File: src/rtl/sys_defs.sv
// Shared decode types, opcodes and default sizing for the issue-stage dispatch queue.
`default_nettype none

package sys_defs;

  localparam int IS_W     = 2;
  localparam int IS_DEPTH = 8;

  localparam logic [31:0] WFI_INST = 32'h1050_0073;

  localparam logic [6:0] OP_LUI    = 7'b0110111;
  localparam logic [6:0] OP_AUIPC  = 7'b0010111;
  localparam logic [6:0] OP_JAL    = 7'b1101111;
  localparam logic [6:0] OP_JALR   = 7'b1100111;
  localparam logic [6:0] OP_BRANCH = 7'b1100011;
  localparam logic [6:0] OP_LOAD   = 7'b0000011;
  localparam logic [6:0] OP_STORE  = 7'b0100011;
  localparam logic [6:0] OP_IMM    = 7'b0010011;
  localparam logic [6:0] OP_REG    = 7'b0110011;
  localparam logic [6:0] OP_SYSTEM = 7'b1110011;

  typedef enum logic [1:0] {
    OPA_IS_RS1,
    OPA_IS_NPC,
    OPA_IS_PC,
    OPA_IS_ZERO
  } ALU_OPA_SELECT;

  typedef enum logic [2:0] {
    OPB_IS_RS2,
    OPB_IS_I_IMM,
    OPB_IS_S_IMM,
    OPB_IS_B_IMM,
    OPB_IS_U_IMM,
    OPB_IS_J_IMM
  } ALU_OPB_SELECT;

  typedef enum logic [3:0] {
    ALU_ADD,
    ALU_SUB,
    ALU_SLT,
    ALU_SLTU,
    ALU_AND,
    ALU_OR,
    ALU_XOR,
    ALU_SLL,
    ALU_SRL,
    ALU_SRA
  } ALU_FUNC;

  typedef struct packed {
    logic [31:0] inst;
    logic [31:0] pc;
    logic [31:0] npc;
    logic        valid;
  } IF_ID_PACKET;

  typedef struct packed {
    logic [31:0]   inst;
    logic [31:0]   pc;
    logic [31:0]   npc;
    ALU_OPA_SELECT opa_select;
    ALU_OPB_SELECT opb_select;
    logic [4:0]    dest_reg_idx;
    ALU_FUNC       alu_func;
    logic          rd_mem;
    logic          wr_mem;
    logic          cond_branch;
    logic          uncond_branch;
    logic          halt;
    logic          illegal;
    logic          csr_op;
    logic          valid;
    logic [4:0]    rs1_idx;
    logic [4:0]    rs2_idx;
  } DISP_PACKET;

  // Only the fields the dispatch selector needs to judge hazards.
  typedef struct packed {
    logic [4:0] rs1_idx;
    logic [4:0] rs2_idx;
    logic [4:0] dest_reg_idx;
    logic       is_mem;
    logic       halt;
  } SEL_INFO;

  function automatic ALU_FUNC alu_from_funct3(input logic [2:0] funct3, input logic alt);
    ALU_FUNC f;
    case (funct3)
      3'b000:  f = alt ? ALU_SUB : ALU_ADD;
      3'b001:  f = ALU_SLL;
      3'b010:  f = ALU_SLT;
      3'b011:  f = ALU_SLTU;
      3'b100:  f = ALU_XOR;
      3'b101:  f = alt ? ALU_SRA : ALU_SRL;
      3'b110:  f = ALU_OR;
      default: f = ALU_AND;
    endcase
    return f;
  endfunction

endpackage

`default_nettype wire

File: src/rtl/decoder.sv
// RV32I decoder: turns one fetched instruction into a dispatch packet.
`default_nettype none

module decoder
  import sys_defs::*;
(
  input  IF_ID_PACKET if_packet_i,
  output DISP_PACKET  disp_packet_o
);

  logic [6:0] opcode;
  logic [2:0] funct3;
  logic [6:0] funct7;
  logic [4:0] rd;
  logic [4:0] rs1;
  logic [4:0] rs2;

  assign opcode = if_packet_i.inst[6:0];
  assign rd     = if_packet_i.inst[11:7];
  assign funct3 = if_packet_i.inst[14:12];
  assign rs1    = if_packet_i.inst[19:15];
  assign rs2    = if_packet_i.inst[24:20];
  assign funct7 = if_packet_i.inst[31:25];

  // Unused source fields are forced to x0 so immediates never look like dependences.
  always_comb begin
    disp_packet_o            = '0;
    disp_packet_o.inst       = if_packet_i.inst;
    disp_packet_o.pc         = if_packet_i.pc;
    disp_packet_o.npc        = if_packet_i.npc;
    disp_packet_o.valid      = if_packet_i.valid;
    disp_packet_o.opa_select = OPA_IS_RS1;
    disp_packet_o.opb_select = OPB_IS_RS2;
    disp_packet_o.alu_func   = ALU_ADD;
    case (opcode)
      OP_LUI: begin
        disp_packet_o.dest_reg_idx = rd;
        disp_packet_o.opa_select   = OPA_IS_ZERO;
        disp_packet_o.opb_select   = OPB_IS_U_IMM;
      end
      OP_AUIPC: begin
        disp_packet_o.dest_reg_idx = rd;
        disp_packet_o.opa_select   = OPA_IS_PC;
        disp_packet_o.opb_select   = OPB_IS_U_IMM;
      end
      OP_JAL: begin
        disp_packet_o.dest_reg_idx  = rd;
        disp_packet_o.opa_select    = OPA_IS_PC;
        disp_packet_o.opb_select    = OPB_IS_J_IMM;
        disp_packet_o.uncond_branch = 1'b1;
      end
      OP_JALR: begin
        disp_packet_o.dest_reg_idx  = rd;
        disp_packet_o.rs1_idx       = rs1;
        disp_packet_o.opb_select    = OPB_IS_I_IMM;
        disp_packet_o.uncond_branch = 1'b1;
        disp_packet_o.illegal       = (funct3 != 3'b000);
      end
      OP_BRANCH: begin
        disp_packet_o.rs1_idx     = rs1;
        disp_packet_o.rs2_idx     = rs2;
        disp_packet_o.opa_select  = OPA_IS_PC;
        disp_packet_o.opb_select  = OPB_IS_B_IMM;
        disp_packet_o.cond_branch = 1'b1;
        disp_packet_o.illegal     = (funct3[2:1] == 2'b01);
      end
      OP_LOAD: begin
        disp_packet_o.dest_reg_idx = rd;
        disp_packet_o.rs1_idx      = rs1;
        disp_packet_o.opb_select   = OPB_IS_I_IMM;
        disp_packet_o.rd_mem       = 1'b1;
        disp_packet_o.illegal      = (funct3 == 3'b011) || (funct3[2:1] == 2'b11);
      end
      OP_STORE: begin
        disp_packet_o.rs1_idx    = rs1;
        disp_packet_o.rs2_idx    = rs2;
        disp_packet_o.opb_select = OPB_IS_S_IMM;
        disp_packet_o.wr_mem     = 1'b1;
        disp_packet_o.illegal    = funct3[2] || (funct3[1:0] == 2'b11);
      end
      OP_IMM: begin
        disp_packet_o.dest_reg_idx = rd;
        disp_packet_o.rs1_idx      = rs1;
        disp_packet_o.opb_select   = OPB_IS_I_IMM;
        disp_packet_o.alu_func     = alu_from_funct3(funct3, (funct3 == 3'b101) && funct7[5]);
        disp_packet_o.illegal      = ((funct3 == 3'b001) && (funct7 != 7'h00)) ||
                                     ((funct3 == 3'b101) && (funct7 != 7'h00) && (funct7 != 7'h20));
      end
      OP_REG: begin
        disp_packet_o.dest_reg_idx = rd;
        disp_packet_o.rs1_idx      = rs1;
        disp_packet_o.rs2_idx      = rs2;
        disp_packet_o.alu_func     = alu_from_funct3(funct3, funct7[5]);
        disp_packet_o.illegal      = !((funct7 == 7'h00) ||
                                       ((funct7 == 7'h20) && ((funct3 == 3'b000) || (funct3 == 3'b101))));
      end
      OP_SYSTEM: begin
        if (if_packet_i.inst == WFI_INST) begin
          disp_packet_o.halt = 1'b1;
        end else if (funct3 != 3'b000) begin
          disp_packet_o.csr_op       = 1'b1;
          disp_packet_o.dest_reg_idx = rd;
          disp_packet_o.rs1_idx      = funct3[2] ? 5'd0 : rs1;
          disp_packet_o.illegal      = (funct3 == 3'b100);
        end else begin
          disp_packet_o.illegal = 1'b1;
        end
      end
      default: disp_packet_o.illegal = 1'b1;
    endcase
  end

endmodule

`default_nettype wire

File: src/rtl/is_dispatch_select.sv
// Chooses how many head lanes may dispatch this cycle given resources and hazards.
`default_nettype none

module is_dispatch_select
  import sys_defs::*;
#(
  parameter  int W     = IS_W,
  parameter  int DEPTH = IS_DEPTH,
  localparam int CNT_W = $clog2(DEPTH) + 1,
  localparam int DC_W  = $clog2(W) + 1
) (
  input  SEL_INFO [W-1:0]   head_info_i,
  input  logic [CNT_W-1:0]  occupancy_i,
  input  logic [CNT_W-1:0]  rob_free_i,
  input  logic [CNT_W-1:0]  rs_free_i,
  input  logic              lsq_free_i,
  input  logic              halted_i,
  input  logic              squash_i,
  output logic [DC_W-1:0]   disp_count_o
);

  logic            stop;
  logic            blk;
  logic            mem_used;
  logic            halt_seen;
  logic [DC_W-1:0] count;

  // Walk lanes in order; the first blocked lane stops everything behind it.
  always_comb begin
    stop      = squash_i || halted_i;
    blk       = 1'b0;
    mem_used  = 1'b0;
    halt_seen = 1'b0;
    count     = '0;
    for (int i = 0; i < W; i++) begin
      blk = stop || halt_seen ||
            (i >= int'(occupancy_i)) ||
            (i >= int'(rob_free_i)) ||
            (i >= int'(rs_free_i));
      for (int j = 0; j < i; j++) begin
        if ((head_info_i[j].dest_reg_idx != 5'd0) &&
            ((head_info_i[i].rs1_idx == head_info_i[j].dest_reg_idx) ||
             (head_info_i[i].rs2_idx == head_info_i[j].dest_reg_idx))) begin
          blk = 1'b1;
        end
      end
      if (head_info_i[i].is_mem && (mem_used || !lsq_free_i)) begin
        blk = 1'b1;
      end
      if (!blk) begin
        count     = count + 1'b1;
        mem_used  = mem_used || head_info_i[i].is_mem;
        halt_seen = halt_seen || head_info_i[i].halt;
      end
      stop = blk;
    end
  end

  assign disp_count_o = count;

endmodule

`default_nettype wire

File: src/rtl/is_dispatch_queue.sv
// Circular dispatch queue: decodes up to W fetched instructions per cycle and dispatches up to W in order.
`default_nettype none

module is_dispatch_queue
  import sys_defs::*;
#(
  parameter  int W     = IS_W,
  parameter  int DEPTH = IS_DEPTH,
  localparam int PTR_W = $clog2(DEPTH),
  localparam int CNT_W = PTR_W + 1,
  localparam int DC_W  = $clog2(W) + 1
) (
  input  logic                clock,
  input  logic                reset,
  input  logic [W-1:0]        if_valid,
  input  IF_ID_PACKET [W-1:0] if_packet,
  output logic                in_ready,
  input  logic [CNT_W-1:0]    rob_free,
  input  logic [CNT_W-1:0]    rs_free,
  input  logic                lsq_free,
  input  logic                squash,
  output logic [W-1:0]        disp_valid,
  output DISP_PACKET [W-1:0]  disp_packet,
  output logic [DC_W-1:0]     disp_count,
  output logic [CNT_W-1:0]    occupancy,
  output logic                halted
);

  DISP_PACKET         mem_q [DEPTH];
  DISP_PACKET [W-1:0] dec_pkt;
  SEL_INFO    [W-1:0] sel_info;

  logic [PTR_W-1:0] head_q, head_d;
  logic [PTR_W-1:0] tail_q, tail_d;
  logic [CNT_W-1:0] occ_q, occ_d;
  logic             halted_q, halted_d;
  logic [CNT_W-1:0] enq_cnt;
  logic             disp_halt;

  for (genvar g = 0; g < W; g++) begin : g_dec
    decoder u_dec (
      .if_packet_i   (if_packet[g]),
      .disp_packet_o (dec_pkt[g])
    );
  end

  assign in_ready  = (occ_q <= CNT_W'(DEPTH - W)) && !halted_q && !squash;
  assign occupancy = occ_q;
  assign halted    = halted_q;

  // Valid lanes are contiguous from lane 0, so the popcount is also the tail advance.
  always_comb begin
    enq_cnt = '0;
    if (in_ready) begin
      for (int i = 0; i < W; i++) begin
        enq_cnt = enq_cnt + CNT_W'(if_valid[i]);
      end
    end
  end

  always_comb begin
    for (int i = 0; i < W; i++) begin
      disp_packet[i]           = mem_q[head_q + PTR_W'(i)];
      sel_info[i].rs1_idx      = disp_packet[i].rs1_idx;
      sel_info[i].rs2_idx      = disp_packet[i].rs2_idx;
      sel_info[i].dest_reg_idx = disp_packet[i].dest_reg_idx;
      sel_info[i].is_mem       = disp_packet[i].rd_mem || disp_packet[i].wr_mem;
      sel_info[i].halt         = disp_packet[i].halt;
    end
  end

  is_dispatch_select #(
    .W     (W),
    .DEPTH (DEPTH)
  ) u_select (
    .head_info_i  (sel_info),
    .occupancy_i  (occ_q),
    .rob_free_i   (rob_free),
    .rs_free_i    (rs_free),
    .lsq_free_i   (lsq_free),
    .halted_i     (halted_q),
    .squash_i     (squash),
    .disp_count_o (disp_count)
  );

  always_comb begin
    disp_halt = 1'b0;
    for (int i = 0; i < W; i++) begin
      disp_valid[i] = (i < int'(disp_count));
      disp_halt     = disp_halt || (disp_valid[i] && disp_packet[i].halt);
    end
  end

  always_comb begin
    head_d   = head_q + PTR_W'(disp_count);
    tail_d   = tail_q + PTR_W'(enq_cnt);
    occ_d    = occ_q + enq_cnt - CNT_W'(disp_count);
    halted_d = halted_q || disp_halt;
    if (squash) begin
      head_d   = '0;
      tail_d   = '0;
      occ_d    = '0;
      halted_d = 1'b0;
    end
  end

  always_ff @(posedge clock or negedge reset) begin
    if (!reset) begin
      head_q   <= '0;
      tail_q   <= '0;
      occ_q    <= '0;
      halted_q <= 1'b0;
    end else begin
      head_q   <= head_d;
      tail_q   <= tail_d;
      occ_q    <= occ_d;
      halted_q <= halted_d;
    end
  end

  // Payload is qualified by occupancy, so it carries no reset.
  always_ff @(posedge clock) begin
    for (int i = 0; i < W; i++) begin
      if (in_ready && if_valid[i]) begin
        mem_q[tail_q + PTR_W'(i)] <= dec_pkt[i];
      end
    end
  end

endmodule

`default_nettype wire

File: config.mk
export PLATFORM = ihp-sg13g2
export DESIGN_NAME = is_dispatch_queue
export DESIGN_NICKNAME = d
export VERILOG_FILES = /design/src/rtl/sys_defs.sv /design/src/rtl/decoder.sv /design/src/rtl/is_dispatch_select.sv /design/src/rtl/is_dispatch_queue.sv
export SDC_FILE = /design/constraint.sdc
export NUM_CORES = 2
export LEC_CHECK = 0
export BUFFER_PORTS_ARGS = -buffer_cell sg13g2_buf_4
export CAP_MARGIN = 25
export CORE_AREA = 30 30 506 509
export DETAILED_ROUTE_END_ITERATION = 10
export DIE_AREA = 0 0 536 539
export PLACE_DENSITY = 0.8
export REMOVE_ABC_BUFFERS = 1
export SLEW_MARGIN = 30
export SYNTH_ARGS = -nofsm -noshare
export SYNTH_HDL_FRONTEND = slang
export SYNTH_HIERARCHICAL = 1
export SYNTH_SLANG_ARGS = --single-unit
File: constraint.sdc
create_clock -name clock -period 2.9 [get_ports clock]
set_input_delay 0 -clock clock [delete_from_list [all_inputs] [get_ports clock]]
set_output_delay 0 -clock clock [all_outputs]
set_load 0.02 [all_outputs]
==> key figures <==
Status
  • Status: finished, violations left
  • Failing checks: fanout limit

Clocking
  • Clock Sinks: 1,035
  • H-tree level count: 5
  • Clock-pin slew on the worst setup and hold paths: 30 ps
  • Inserted Clock Buffers: 179
  • Root buffer cell: buf_16
  • Clock Latency Late Sink: 420 ps
  • CTS tree: done
  • CTS Buffer Depth: 4

Setup path
  • Crit end category: register
  • Slowest cell on the critical path: mux4_1
  • CP top delay family: simple AND/OR/NAND/NOR gates
  • WP data required: 3180 ps
  • Crit-path cells: buf_8 -> buf_2 -> mux2_1 -> mux4_1 -> nor4_2 -> a221oi_1 -> a22oi_1 -> buf_8 -> and4_1 -> xor2_1 -> buf_1 -> nor2b_1 -> a21o_1 -> and4_1 -> nor3_1 -> nand4_1
  • Critical path launch point type: register
  • Crit-path max FO: 8
  • Worst Path Buf+Inv: 4
  • Arr. time, crit path: 3030 ps
  • Setup Crit Path Kind: reg -> reg
  • Critical Path Max Stage Delay: 310 ps

Yosys
  • Sequential fraction of the synthesis area: 40.17%
  • Synth Area per Inst: 17.72 sq um
  • Gate Count Post-Synth: 7,125
  • Ys flop type: dfrbpq_1
  • Post-Syn Area: 126,200 sq um
  • #FFs+latches synth: 1,035
  • Ys Warns: 6
  • Yosys cell types: 40

Route
  • Number of vias per cell: 6.538
  • Vias: 58,989
  • Wl on Metal2: 160,800 microns
  • Routed wl Metal3: 142,000 microns
  • First-pass DRT Iterations: 7
  • Post-route ant nets: 0
  • Post-Route WL: 325,700 microns
  • Wirelength per Cell: 36.10 microns
  • Metal4 wire length: 22,270 microns
  • DR iter-0 viols: 4,339
  • # DRC: 0
  • Highest routing layer actually used: Metal5

Placed design
  • Post-DP HPWL: 250,000 microns
  • Placement Setup Slack: 45.98 ps
  • Cell count after placement: 8,542
  • PortBufs: 473
  • Gpl congestion: 0.5493

STA
  • Hold_ws: 138.3 ps
  • Max-fanout violation count: 1
  • Hold Violations, Final: 0
  • Final Max Slew Viols: 0
  • Relative slew slack: 67.08%
  • Worst slew pin tran: 825.3 ps
  • Clk_skew: 11.71 ps
  • Fin crit share: 94.75%
  • Achievable Freq: 0.3639 GHz
  • Final setup vio count: 0
  • Setup WS post-layout: 152.2 ps
  • Min cycle time layout: 2748 ps

Final layout
  • Fill cells: 10,201
  • Share of cells above drive strength 1: 9.865%
  • Register Area: 50,700 sq um
  • Area delta synth->final: 18.33%
  • Final Instance Count excl. Fillers: 9,023
  • Multi-input logic area: 63,020 sq um
  • Nets@finish: 9,229

Floorplanning
  • Initial Util: 55.72%
  • CORE AREA: 226,600 sq um
  • TAP cells: 0
  • Die area: 288,900 sq um
  • Top-Level Pins: 474
  • Overall die width: 536 microns
  • Row Count: 126
  • Chip height: 539 microns

GRT
  • Grt total ovfl: 0
  • GRT Overall Usage: 14.10%
  • Initial antenna violation count: 3
  • First-pass GRT wire length: 473,200 microns
  • Vias in the first global route: 57,467
  • Largest net degree at the start of global routing: 17

Pwr
  • Power, Total: 65.32 mW
  • Combinational cell fraction of total power: 36.8%
  • PD cells: 437.3 nW/um^2
  • Switch share: 27.21%
  • Clock share of power: 21.2%
  • Worst vdd ir: 11,840 uV
  • Int Pwr: 47.54 mW
  • Seq pwr share: 42.0%
  • Net Sw Power: 17.77 mW
  • Lkg Pwr: 6028 nW

Job
  • Max-cap violations: 0

Min path
  • Hold WC Path Type: in -> reg
## cell type report
type                            count  share of cell area, %
Tie cell                         1024                  4.975
Sequential cell                  1035                  33.94
Inverter                           25                0.09960
Antenna cell                        1               0.003644
Multi-Input combinational cell   4975                  42.18
Timing Repair Buffer             1781                  13.27
Clock buffer                      182                  5.527
## power groups by stage
stage	Clock, mW	Sequential (mW)	Combinational, mW
after floorplan	0	27.2	17.2
after global placement	0	27.3	22.4
after detailed placement	0	27.5	23.0
after CTS	13.8	27.4	23.8
after global routing	14.3	27.7	25.5
final	13.9	27.5	24.0
## cells by family (layout without fill, tap and decap cells)
kind of cell	count (synthesis)	count (layout)	synth area share (%)
other cells	1	1025	0.005749
xor+xnor	28	28	0.3220
simple gates	1784	1784	11.82
buf+inv	1114	1988	9.909
mux	1513	1513	25.75
compound gates	1650	1650	12.03
flops	1035	1035	40.17
## layer usage
layer   up-vias  global-route usage [%]
Metal2    27772                   34.62
Metal1    28382                       -
Metal5        -                 0.03605
Metal3     2781                   22.03
Metal4       54                   1.044
## synthesized netlist by cell type, types with 2 or more instances
cell         n  area share [%]
a221oi_1     8           0.092
buf_4      168             1.9
xor2_1      16            0.18
a21o_1       7           0.070
nand3b_1     4           0.040
a21oi_2     18            0.21
xnor2_1     12            0.14
nand3_1     12           0.086
and2_1     653             4.7
and3_1      11            0.11
nor2b_1    171             1.2
buf_1      557             3.2
a22oi_1     26            0.22
nor4_1      17            0.15
inv_1       24            0.10
nand2b_1    15            0.11
nand2_2      3           0.026
nor3_2       4           0.052
or2_1       11           0.079
nor3_1      16            0.11
and4_1       5           0.057
mux2_1    1260              18
or3_2        2           0.023
or2_2        3           0.026
buf_2      206             1.5
nand2b_2     2           0.023
nor2_1     810             4.7
nor4_2       5           0.086
buf_8      145             2.7
dfrbpq_1  1035              40
o21ai_1     52            0.37
buf_16      13            0.47
nand4_1     10           0.086
mux4_1     253             7.6
nand2_1     28            0.16
a21oi_1   1539              11
## registers in the layout, indices dropped and copies added (netlist names)
| register | flops |
|---|---|
| tail_q | 3 |
| occupancy | 4 |
| mem_q | 1024 |
| head_q | 3 |
| halted | 1 |
## timing repair
item                                   4_1_cts  5_1_grt
setup endpoints to repair                   61       78
gates cloned                                 0        0
resized for setup                           22       16
pin swaps                                    0        3
endpoints found under the hold margin      921        0
setup buffers                                0        6
hold buffers                               292        0
## metrics by stage
stage	utilization, %	setup TNS [ps]	instance area, sq um
CTS	65.88	0	149300
detailed placement	60.11	0	136200
finish	65.93	0	149400
global placement	60.11	0	136200
floorplan	-	-5877120	121300
global route	65.93	-1.389	149400
## worst min-delay path: cells and delay by family
family                 cells  cell delay, ps
buffers and inverters      2             480
and+or+nand+nor            1              50
## layout by cell type (no fill, tap or decap), types with 4 or more instances in the layout
cell	netlist	final
nand4_1	10	10
a21oi_2	18	18
nor2_1	810	810
and4_1	5	5
nand3_1	12	12
mux4_1	253	253
buf_16	13	182
buf_1	557	820
nor3_1	16	16
dfrbpq_1	1035	1035
nand2b_1	15	15
and3_1	11	11
dlygate4sd3_1	0	292
xor2_1	16	16
nor4_2	5	5
and2_1	653	653
a21o_1	7	7
a21oi_1	1539	1539
or2_1	11	11
buf_4	168	506
inv_1	24	24
xnor2_1	12	12
nand3b_1	4	4
tiehi	1	1024
nor3_2	4	4
o21ai_1	52	52
nand2_1	28	28
buf_2	206	144
buf_8	145	19
nor2b_1	171	171
a221oi_1	8	8
a22oi_1	26	26
nor4_1	17	17
mux2_1	1260	1260
## final timing paths
path                       slack (ps)  depth (start not counted)                     end              startpoint
min in group asynchronous         180                          2     tail_q[0]$_DFF_PN0_                   reset
min reg2reg                       300                          2  mem_q[1][67]$_DFFE_PP_  mem_q[1][67]$_DFFE_PP_
max reg2reg                       150                         16  occupancy[3]$_DFF_PN0_     head_q[1]$_DFF_PN0_
min                               140                          3  occupancy[2]$_DFF_PN0_                  squash
max in group asynchronous        2450                          3        halted$_DFF_PN0_                   reset
max                               150                         16  occupancy[3]$_DFF_PN0_     head_q[1]$_DFF_PN0_
(Power assumes the default switching activity.)
